$ cat config.mk
export PLATFORM = asap7
export DESIGN_NAME = norm_mant
export DESIGN_NICKNAME = d
export VERILOG_FILES = /design/src/rtl/norm_mant.sv
export SDC_FILE = /design/constraint.sdc
export NUM_CORES = 1
export LEC_CHECK = 0
export BUFFER_PORTS_ARGS = -buffer_cell BUFx2_ASAP7_75t_R
export CAP_MARGIN = 20
export CORE_ASPECT_RATIO = 1.75
export CORE_MARGIN = 3
export CORE_UTILIZATION = 48
export CORNER = TC
export CTS_CLUSTER_DIAMETER = 50
export DETAILED_ROUTE_END_ITERATION = 7
export HOLD_SLACK_MARGIN = 10.0
export PLACE_DENSITY = 0.73
export SLEW_MARGIN = 20
export SYNTH_ARGS = -nofsm -noshare
export SYNTH_HDL_FRONTEND = slang
export SYNTH_SLANG_ARGS = --single-unit
export TNS_END_PERCENT = 100
$ cat constraint.sdc
# times in ps, capacitances in fF
create_clock -name clk -period 270 [get_ports clk]
set_clock_uncertainty 20 [all_clocks]
set_input_delay 40.5 -clock clk [delete_from_list [all_inputs] [get_ports clk]]
set_output_delay 40.5 -clock clk [all_outputs]
set_load 5 [all_outputs]
$ cat src/rtl/norm_mant.sv
// Post-addition normaliser: shifts the raw mantissa sum one bit per cycle until the
// hidden bit is set, then packs the single-precision result with ovf/unf flags.
module norm_mant #(
    parameter int MANT_W = 23,
    parameter int EXP_W  = 8
) (
    input  logic                      clk,
    input  logic                      rst,
    input  logic                      start,
    output logic                      in_ready,
    input  logic                      sign_in,
    input  logic [EXP_W-1:0]          exp_in,
    input  logic [MANT_W+1:0]         mant_sum,
    output logic [EXP_W+MANT_W:0]     result,
    output logic                      out_valid,
    input  logic                      out_ack,
    output logic                      ovf,
    output logic                      unf
);

    localparam int MW    = MANT_W + 2;
    localparam int RES_W = 1 + EXP_W + MANT_W;
    localparam logic [EXP_W-1:0] EXP_MAX = '1;

    typedef enum logic [1:0] {IDLE, NORM, DONE} state_t;

    state_t            state;
    logic              sign_r;
    logic [EXP_W-1:0]  exp_r;
    logic [MW-1:0]     mant_r;
    logic [EXP_W-1:0]  exp_inc;
    logic [MW-1:0]     mant_shr;

    function automatic logic [RES_W-1:0] pack(input logic s,
                                              input logic [EXP_W-1:0] e,
                                              input logic [MANT_W-1:0] f);
        return {s, e, f};
    endfunction

    assign in_ready = (state == IDLE);
    assign exp_inc  = exp_r + EXP_W'(1);
    assign mant_shr = mant_r >> 1;

    always_ff @(posedge clk or posedge rst) begin
        if (rst) begin
            state     <= IDLE;
            sign_r    <= 1'b0;
            exp_r     <= '0;
            mant_r    <= '0;
            result    <= '0;
            out_valid <= 1'b0;
            ovf       <= 1'b0;
            unf       <= 1'b0;
        end else begin
            case (state)
                IDLE: begin
                    if (start) begin
                        sign_r <= sign_in;
                        exp_r  <= exp_in;
                        mant_r <= mant_sum;
                        ovf    <= 1'b0;
                        unf    <= 1'b0;
                        state  <= NORM;
                    end
                end
                NORM: begin
                    // Priority: carry, exact zero, normalised, underflow, left shift.
                    if (mant_r[MW-1]) begin
                        mant_r    <= mant_shr;
                        exp_r     <= exp_inc;
                        out_valid <= 1'b1;
                        state     <= DONE;
                        if (exp_inc == EXP_MAX) begin
                            ovf    <= 1'b1;
                            result <= pack(sign_r, EXP_MAX, '0);
                        end else begin
                            result <= pack(sign_r, exp_inc, mant_shr[MANT_W-1:0]);
                        end
                    end else if (mant_r == '0) begin
                        sign_r    <= 1'b0;
                        exp_r     <= '0;
                        result    <= pack(1'b0, '0, '0);
                        out_valid <= 1'b1;
                        state     <= DONE;
                    end else if (mant_r[MANT_W]) begin
                        result    <= pack(sign_r, exp_r, mant_r[MANT_W-1:0]);
                        out_valid <= 1'b1;
                        state     <= DONE;
                    end else if (exp_r == EXP_W'(1)) begin
                        exp_r     <= '0;
                        mant_r    <= '0;
                        unf       <= 1'b1;
                        result    <= pack(sign_r, '0, '0);
                        out_valid <= 1'b1;
                        state     <= DONE;
                    end else begin
                        mant_r <= mant_r << 1;
                        exp_r  <= exp_r - EXP_W'(1);
                    end
                end
                DONE: begin
                    if (out_ack) begin
                        out_valid <= 1'b0;
                        state     <= IDLE;
                    end
                end
                default: state <= IDLE;
            endcase
        end
    end

endmodule
$ cat asap7_excerpts/config.mk
# From asap7/config.mk (excerpt)
# The design's config.mk overrides what is set with ?=.
export DONT_USE_CELLS          = *x1p*_ASAP7* *xp*_ASAP7*
export DONT_USE_CELLS          += SDF* ICG*
export PLACE_DENSITY ?= 0.60
export MIN_ROUTING_LAYER       ?= M2
export MIN_CLK_ROUTING_LAYER   ?= M4
export MAX_ROUTING_LAYER       ?= M7
$ cat asap7_excerpts/tech.lef
# From asap7/lef/asap7_tech_1x_201209.lef (excerpt)
LAYER M2
  TYPE ROUTING ;
  DIRECTION HORIZONTAL ;
  WIDTH 0.018 ;
  PITCH 0.045 0.036 ;
END M2
LAYER M3
  TYPE ROUTING ;
  DIRECTION VERTICAL ;
  PITCH 0.036 ;
  WIDTH 0.018 ;
END M3
LAYER M4
  TYPE ROUTING ;
  DIRECTION HORIZONTAL ;
  PITCH 0.048 ;
  WIDTH 0.024 ;
END M4
LAYER M5
  TYPE ROUTING ;
  DIRECTION VERTICAL ;
  PITCH 0.048 ;
  WIDTH 0.024 ;
END M5
LAYER M6
  TYPE ROUTING ;
  DIRECTION HORIZONTAL ;
  PITCH 0.064 ;
  WIDTH 0.032 ;
END M6
LAYER M7
  TYPE ROUTING ;
  DIRECTION VERTICAL ;
  PITCH 0.064 ;
  WIDTH 0.032 ;
  TYPE ROUTING ;
  DIRECTION VERTICAL ;
END M7
# From asap7/lef/asap7sc7p5t_28_R_1x_220121a.lef (excerpt)
SITE asap7sc7p5t
  CLASS CORE ;
  SIZE 0.054 BY 0.270 ;
END asap7sc7p5t
$ cat asap7_excerpts/setRC.tcl
# From asap7/setRC.tcl (excerpt)
# kohm/um and fF/um, for estimates until the routed wires are extracted.
set_layer_rc -layer M2 -resistance 4.62311E-02 -capacitance 1.84542E-01
set_layer_rc -layer M3 -resistance 3.63251E-02 -capacitance 1.53955E-01
set_layer_rc -layer M4 -resistance 2.03083E-02 -capacitance 1.89434E-01
set_layer_rc -layer M5 -resistance 1.93005E-02 -capacitance 1.71593E-01
set_layer_rc -layer M6 -resistance 1.18619E-02 -capacitance 1.76146E-01
set_layer_rc -layer M7 -resistance 1.25311E-02 -capacitance 1.47030E-01
set_wire_rc -signal -resistance 3.23151E-02 -capacitance 1.73323E-01
set_wire_rc -clock -resistance 5.13971E-02 -capacitance 1.44549E-01
$ cat asap7_excerpts/cells.lib
/* Parts of the Liberty data used for synthesis and timing (excerpt, values as in the source). It
   holds, for a selection of cell families, the type with the most instances after synthesis. It
   also covers part of the worst setup path after layout. Delay tables are given for some arcs of
   that path, cut to the rows and columns near its slews and loads. Of an arc's conditions, only
   those that set its delay on the path are kept. Further tables are examples, with their first few
   index points only. Units and nominal conditions, the same in each file, are given once.
   Everything else is left out. */
/* asap7/lib/NLDM/asap7sc7p5t_AO_RVT_TT_nldm_211120.lib.gz */
library (asap7sc7p5t_AO_RVT_TT_nldm_211120) {
  delay_model : table_lookup;
  capacitive_load_unit (1,ff);
  leakage_power_unit : "1pW";
  time_unit : "1ps";
  voltage_unit : "1V";
  nom_temperature : 25;
  nom_voltage : 0.7;
  operating_conditions (PVT_0P7V_25C) {
    process : 1;
    temperature : 25;
    voltage : 0.7;
  }
  lu_table_template (delay_template_7x7_x1) {
    variable_1 : input_net_transition;
    variable_2 : total_output_net_capacitance;
  }
  cell (AO221x1_ASAP7_75t_R) {
    area : 0.1458;
    pin (Y) {
      direction : output;
      function : "(A1 * A2) + (B1 * B2) + (C)";
      timing () {
        related_pin : "A1";
        timing_sense : positive_unate;
        timing_type : combinational;
        when : "(A2 * B1 * !B2 * !C)";
        cell_fall (delay_template_7x7_x1) {
          index_1 ("5, 10, 20, 40");
          index_2 ("0.72, 1.44");
          values ( \
            "28.8055, 32.371", \
            "30.0075, 33.5783", \
            "32.0671, 35.6536", \
            "35.7543, 39.3715" \
          );
        }
      }
    }
    pin (A1) {
      direction : input;
      capacitance : 0.47191;
    }
    pin (A2) {
      direction : input;
      capacitance : 0.437606;
    }
    pin (B1) {
      direction : input;
      capacitance : 0.517836;
    }
    pin (B2) {
      direction : input;
      capacitance : 0.484954;
    }
    pin (C) {
      direction : input;
      capacitance : 0.481658;
    }
  }
}
/* asap7/lib/NLDM/asap7sc7p5t_INVBUF_RVT_TT_nldm_220122.lib.gz */
library (asap7sc7p5t_INVBUF_RVT_TT_nldm_211120) {
  lu_table_template (delay_template_7x7_x1) {
    variable_1 : input_net_transition;
    variable_2 : total_output_net_capacitance;
  }
  cell (BUFx6f_ASAP7_75t_R) {
    area : 0.1458;
    pin (Y) {
      direction : output;
      function : "A";
      timing () {
        related_pin : "A";
        timing_sense : positive_unate;
        timing_type : combinational;
        cell_fall (delay_template_7x7_x1) {
          index_1 ("20, 40");
          index_2 ("2.88, 5.76, 11.52");
          values ( \
            "21.2604, 23.4789, 27.2467", \
            "27.2737, 29.6023, 33.501" \
          );
        }
      }
    }
    pin (A) {
      direction : input;
      capacitance : 1.20287;
    }
  }
  cell (INVx1_ASAP7_75t_R) {
    area : 0.04374;
    leakage_power () {
      value : 51.1588;
    }
    pin (Y) {
      direction : output;
      function : "!A";
    }
    pin (A) {
      direction : input;
      capacitance : 0.619928;
    }
  }
}
/* asap7/lib/NLDM/asap7sc7p5t_SEQ_RVT_TT_nldm_220123.lib */
library (asap7sc7p5t_SEQ_RVT_TT_nldm_220123) {
  lu_table_template (delay_template_7x7) {
    variable_1 : input_net_transition;
    variable_2 : total_output_net_capacitance;
  }
  power_lut_template (passive_power_template_7x1) {
    variable_1 : input_transition_time;
  }
  cell (DFFASRHQNx1_ASAP7_75t_R) {
    area : 0.37908;
    leakage_power () {
      value : 288.555;
    }
    pin (QN) {
      direction : output;
      function : "IQN";
      timing () {
        related_pin : "CLK";
        timing_sense : non_unate;
        timing_type : rising_edge;
        cell_rise (delay_template_7x7) {
          index_1 ("20, 40");
          index_2 ("1.44, 2.88, 5.76");
          values ( \
            "61.5683, 70.0939, 84.197", \
            "67.1315, 75.668, 89.7751" \
          );
        }
      }
    }
    pin (CLK) {
      direction : input;
      capacitance : 0.462899;
      internal_power () {
        when : "(!D * !RESETN * !SETN * !QN)";
        rise_power (passive_power_template_7x1) {
          index_1 ("5, 10, 20");
          values ( \
            "0.267014, 0.264108, 0.259228" \
          );
        }
      }
    }
    pin (D) {
      direction : input;
      capacitance : 0.561679;
    }
    pin (RESETN) {
      direction : input;
      capacitance : 0.73979;
    }
    pin (SETN) {
      direction : input;
      capacitance : 1.07945;
    }
    ff (IQN,IQNN) {
      clear : "!SETN";
      clocked_on : "CLK";
      next_state : "!D";
      preset : "!RESETN";
    }
  }
}
/* asap7/lib/NLDM/asap7sc7p5t_SIMPLE_RVT_TT_nldm_211120.lib.gz */
library (asap7sc7p5t_SIMPLE_RVT_TT_nldm_211120) {
  lu_table_template (delay_template_7x7_x1) {
    variable_1 : input_net_transition;
    variable_2 : total_output_net_capacitance;
  }
  power_lut_template (power_template_7x7_x1) {
    variable_1 : input_transition_time;
    variable_2 : total_output_net_capacitance;
  }
  cell (AND2x2_ASAP7_75t_R) {
    area : 0.08748;
    leakage_power () {
      value : 149.786;
    }
    pin (Y) {
      direction : output;
      function : "(A * B)";
      timing () {
        related_pin : "A";
        timing_sense : positive_unate;
        timing_type : combinational;
        cell_rise (delay_template_7x7_x1) {
          index_1 ("20, 40, 80");
          index_2 ("1.44, 2.88");
          values ( \
            "23.1758, 26.7769", \
            "27.0086, 30.6699", \
            "32.5151, 36.3332" \
          );
        }
      }
      internal_power () {
        related_pin : "B";
        rise_power (power_template_7x7_x1) {
          index_1 ("5, 10, 20");
          index_2 ("1.44, 2.88, 5.76");
          values ( \
            "0.175097, 0.183024, 0.191141", \
            "0.171715, 0.179555, 0.187858", \
            "0.165623, 0.170173, 0.177414" \
          );
        }
      }
    }
    pin (A) {
      direction : input;
      capacitance : 0.483326;
    }
    pin (B) {
      direction : input;
      capacitance : 0.526322;
    }
  }
  cell (NOR3x2_ASAP7_75t_R) {
    area : 0.2916;
    pin (Y) {
      direction : output;
      function : "(!A * !B * !C)";
      timing () {
        related_pin : "A";
        timing_sense : negative_unate;
        timing_type : combinational;
        cell_fall (delay_template_7x7_x1) {
          index_1 ("40, 80, 160");
          index_2 ("1.44, 2.88, 5.76, 11.52");
          values ( \
            "17.2915, 21.3755, 27.9257, 37.9333", \
            "22.9171, 28.3242, 36.9405, 50.3461", \
            "30.9078, 38.1188, 50.0055, 68.4342" \
          );
        }
      }
    }
    pin (A) {
      direction : input;
      capacitance : 2.66285;
    }
    pin (B) {
      direction : input;
      capacitance : 2.60414;
    }
    pin (C) {
      direction : input;
      capacitance : 2.40228;
    }
  }
}
The excerpt's cells in the synthesized netlist
instances and area
  library cell      number  total area (um2)
  INVx1             73      3.193
  DFFASRHQNx1       71      26.915
  AND2x2            37      3.237
  AO221x1           23      3.353
  BUFx6f            5       0.729
  other types (34)  294     33.315
  total             503     70.742

Cell delays on the worst setup path of the routed design
Loads are pin plus wire capacitance. Wire resistance can move a delay away from a plain table lookup.

launch
  path type = register to register
  launch clock arrival = 63.4 ps

arc by arc
  library cell  arc      transitions  input wire delay (ps)  input transition (ps)  load (fF)  arc delay (ps)  arrival at the output (ps)
  DFFASRHQNx1   CLK->QN  rise->rise   0.0                    23.5                   1.94       65.4            128.9
  AND4x1        A->Y     rise->rise   0.2                    31.3                   1.95       39.7            168.8
  AND2x2        A->Y     rise->rise   0.2                    25.8                   1.91       25.4            194.3
  AND5x2        C->Y     rise->rise   0.2                    14.1                   10.92      60.5            255.0
  NOR3x2        A->Y     rise->fall   2.5                    61.0                   4.29       28.6            286.1
  BUFx6f        A->Y     fall->fall   0.3                    34.2                   6.14       27.6            314.0
  AO221x1       A1->Y    fall->fall   1.0                    13.5                   0.87       31.4            346.5

at the end point
  arrival time = 346.6 ps
  data required time = 308.1 ps
  setup slack = -38.5 ps

==> metrics.md <==
| Metric | Value |
|---|---|
| Top_reg_cell synth | `DFFASRHQNx1` |
| Combinational power share | `68.4%` |
| Failing checks | `negative setup slack` |
| Post-synth top area cell | `DFFASRHQNx1` |
| CP max stage cell | `DFFASRHQNx1` |
| Seq/Total Area, Yosys | `38.0%` |
| DR pass1 iterations | `4` |
| Antenna viol nets, final | `0` |
| Final Cycle Share | `114%` |
| Die boundary height | `22.1 µm` |
| Root buffer cell | `BUFx4` |
| Max VDD drop | `7.77 mV` |
| Hold Slack | `10.5 ps` |
| Avg Vias per Cell | `7.08` |
| Top cell type's share of synthesized area | `38.0%` |
| Die span in x | `15.2 µm` |
| P&R area growth vs syn | `36.0%` |
| Crit. Startpoint | `mant_r[10]` |
| Clock sink total | `71` |
| Cell Chain, Critical Path | `AND4x1 > AND2x2 > AND5x2 > NOR3x2 > BUFx6f > AO221x1` |
| Post-synth top cells | `73 x INVx1, 71 x DFFASRHQNx1, 37 x AND2x2` |
| Maximum fanout along the worst path | `8` |
| Max_cap viols | `0` |
| Gr usage total | `6.85%` |
| Largest net degree at the start of global routing | `72` |
| Fill count | `721` |
| Critical path buffers and inverters | `1` |
| First-pass GRT wire length | `2950 µm` |
| Final setup fails | `71` |
| Starting Density | `49.5%` |
| RD Place Congestion | `0.598` |
| Overflow after GRT | `0` |
| P_sw | `1.24 mW` |
| Nets@finish | `794` |
| Worst-skew pair later-pin latency | `64 ps` |
| Synth Instances | `503` |
| Worst-Margin Slew | `182 ps` |
| Vias | `6208` |
| Synth cell types | `39` |
| Async SR Flop Fraction | `100%` |
| Vias in the first global route | `5812` |
| CP top delay family | `simple AND/OR/NAND/NOR gates` |
| Final WS setup | `-38.5 ps` |
| Reg2reg start | `mant_r[10]` |
| P_int | `1.55 mW` |
| Critical Path RT | `308 ps` |
| Share of power burned in registers | `23.3%` |
| Static leakage | `72.4 nW` |
| Post-DP HPWL | `1450 µm` |
| Startpoint Class | `flop` |
| Worst hold path type | `input pin to flop` |
| Reg clk slew, reported paths | `25 ps` |
| Tmin final | `308 ps` |
| Share of layout cells above drive strength 1 | `44.7%` |
| Maximum clock path buffer count | `2` |
| Crit path DAT | `347 ps` |
| Nature of the critical path endpoint | `flop` |
| Maximum clock rate | `3240 MHz` |
| H-tree levels | `3` |
| Outcome | `complete, but fails checks` |
| M3 usage | `15.8%` |
| Final wirelength | `2010 µm` |
| Top area cells in the synthesized netlist | `DFFASRHQNx1 38%, AOI211x1 5.7%, AOI21x1 5.3%` |
| Port-buffer cells | `73` |
| Post-synthesis register bit count | `71` |
| Routed wire per std cell | `2.29 µm` |
| Synth warnings | `1` |
| Grt M2 use | `11.4%` |
| Synthesized area | `70.7 µm²` |
| Clk pwr share | `8.3%` |
| Most frequent cell after synthesis | `INVx1` |
| Area after DPL | `86.1 µm²` |
| Hold violation count in the final report | `0` |
| RSZ-0062 raised after global routing | `yes` |
| Slew headroom | `43.3%` |
| Sw Share | `44.4%` |
| CTS Buf Count | `9` |
| Hold path start | `exp_in[4]` |
| Tot Pwr | `2.79 mW` |
| Area of the multi-input gates | `37.7 µm²` |
| Area of the core | `143 µm²` |
| M4 usage | `2.88%` |
| Final Max Slew Viols | `0` |
| Critical Setup Path Class | `flop to flop` |
| Register area | `26.9 µm²` |
| I/O pins | `74` |
| # diodes | `0` |
| Final core occ | `67.3%` |
| Die area | `335 µm²` |
| Pre-CTS setup slack | `-36.4 ps` |
| Global route hottest layer | `M3` |
| Final instance area | `96.2 µm²` |
| Num rows | `58` |
| Synthesized area per cell | `0.141 µm²` |
| Initial DRC Count | `214` |
| CTS tree | `built` |
| Slowest stage delay, CP | `65 ps` |
| DRC Markers | `0` |
| P per Cell Area | `29000 mW/mm²` |
[layer usage]
layer  share of wire (%)  wire (µm)
M6                     0          0
M4                    12        242
M7                     0          0
M3                    55       1110
M5                   6.2        124
M2                    26        530
[worst paths after layout]
path	cells past startpoint	slack, ps	endpoint
max	6	-38	mant_r[12]
min	5	11	exp_r[4]
max reg2reg	6	-38	mant_r[12]
min reg2reg	1	36	result[28]
max in group asynchronous	6	138	state[0]
min in group asynchronous	6	24	result[25]
[flip-flops by register name, indices dropped and copies added (netlist names)]
signal,flops
result,32
exp_r,8
sign_r,1
ovf,1
unf,1
mant_r,25
state,2
out_valid,1
[timing repair]
action                                  4_1_cts  5_1_grt
setup buffers                                15        8
resized for setup                            29       27
pin swaps                                    19       16
hold buffers                                 39        4
endpoints found under the setup margin       71       71
gates cloned                                  1        6
hold endpoints to repair                    104        5
[tightest hold or removal path, stage by stage]
cell	delay, ps
BUFx2	15
BUFx2	17
INVx1	6
AND3x1	22
AOI221x1	11
[cell type report]
cell class / count / share of cell area [%]
Tie cell: 71 / 3.23
Timing Repair Buffer: 217 / 20.7
Clock inverter: 3 / 0.288
Sequential cell: 71 / 28.0
Tap cell: 116 / 3.52
Multi-Input combinational cell: 312 / 39.2
Inverter: 74 / 3.45
Clock buffer: 13 / 1.64
[cell families (layout without fill, tap and decap cells)]
kind of cell	count (synthesis)	count (layout)	synth area share, %
other	1	71	0.0618
and+or+nand+nor	104	106	14.4
AOI/OAI and AO/OA	200	200	35.7
xor gates and xnor gates	6	6	1.36
buffers and inverters	121	307	10.5
DFF	71	71	38.0
[stage by stage]
step                std cells  TNS (ps)
finish                    877     -2108
global placement          789     -1626
floorplan                 573     -1484
global route              877     -2485
CTS                       860     -1579
detailed placement        789     -1913
[layout by cell type, fill, tap and decap left out, types with 22 or more instances in the layout]
| cell | synthesis | final |
|---|---|---|
| BUFx2 | 29 | 116 |
| DFFASRHQNx1 | 71 | 71 |
| TIEHIx1 | 1 | 71 |
| INVx1 | 73 | 69 |
| BUFx3 | 11 | 66 |
| AOI21x1 | 32 | 32 |
| AND2x2 | 37 | 30 |
| BUFx6f | 5 | 30 |
| OA21x2 | 28 | 28 |
| AO32x1 | 27 | 27 |
| AOI211x1 | 23 | 23 |
| AO221x1 | 23 | 23 |
| AO22x1 | 22 | 22 |
[power by group through the flow]
stage | clock network [mW] | registers (mW) | logic, mW
2_1_floorplan | 0 | 0.640 | 1.37
3_3_place_gp | 0 | 0.660 | 1.70
3_5_place_dp | 0 | 0.662 | 1.73
4_1_cts | 0.230 | 0.650 | 1.84
5_1_grt | 0.239 | 0.659 | 1.99
6_report | 0.231 | 0.651 | 1.91
(Power assumes the default switching activity.)
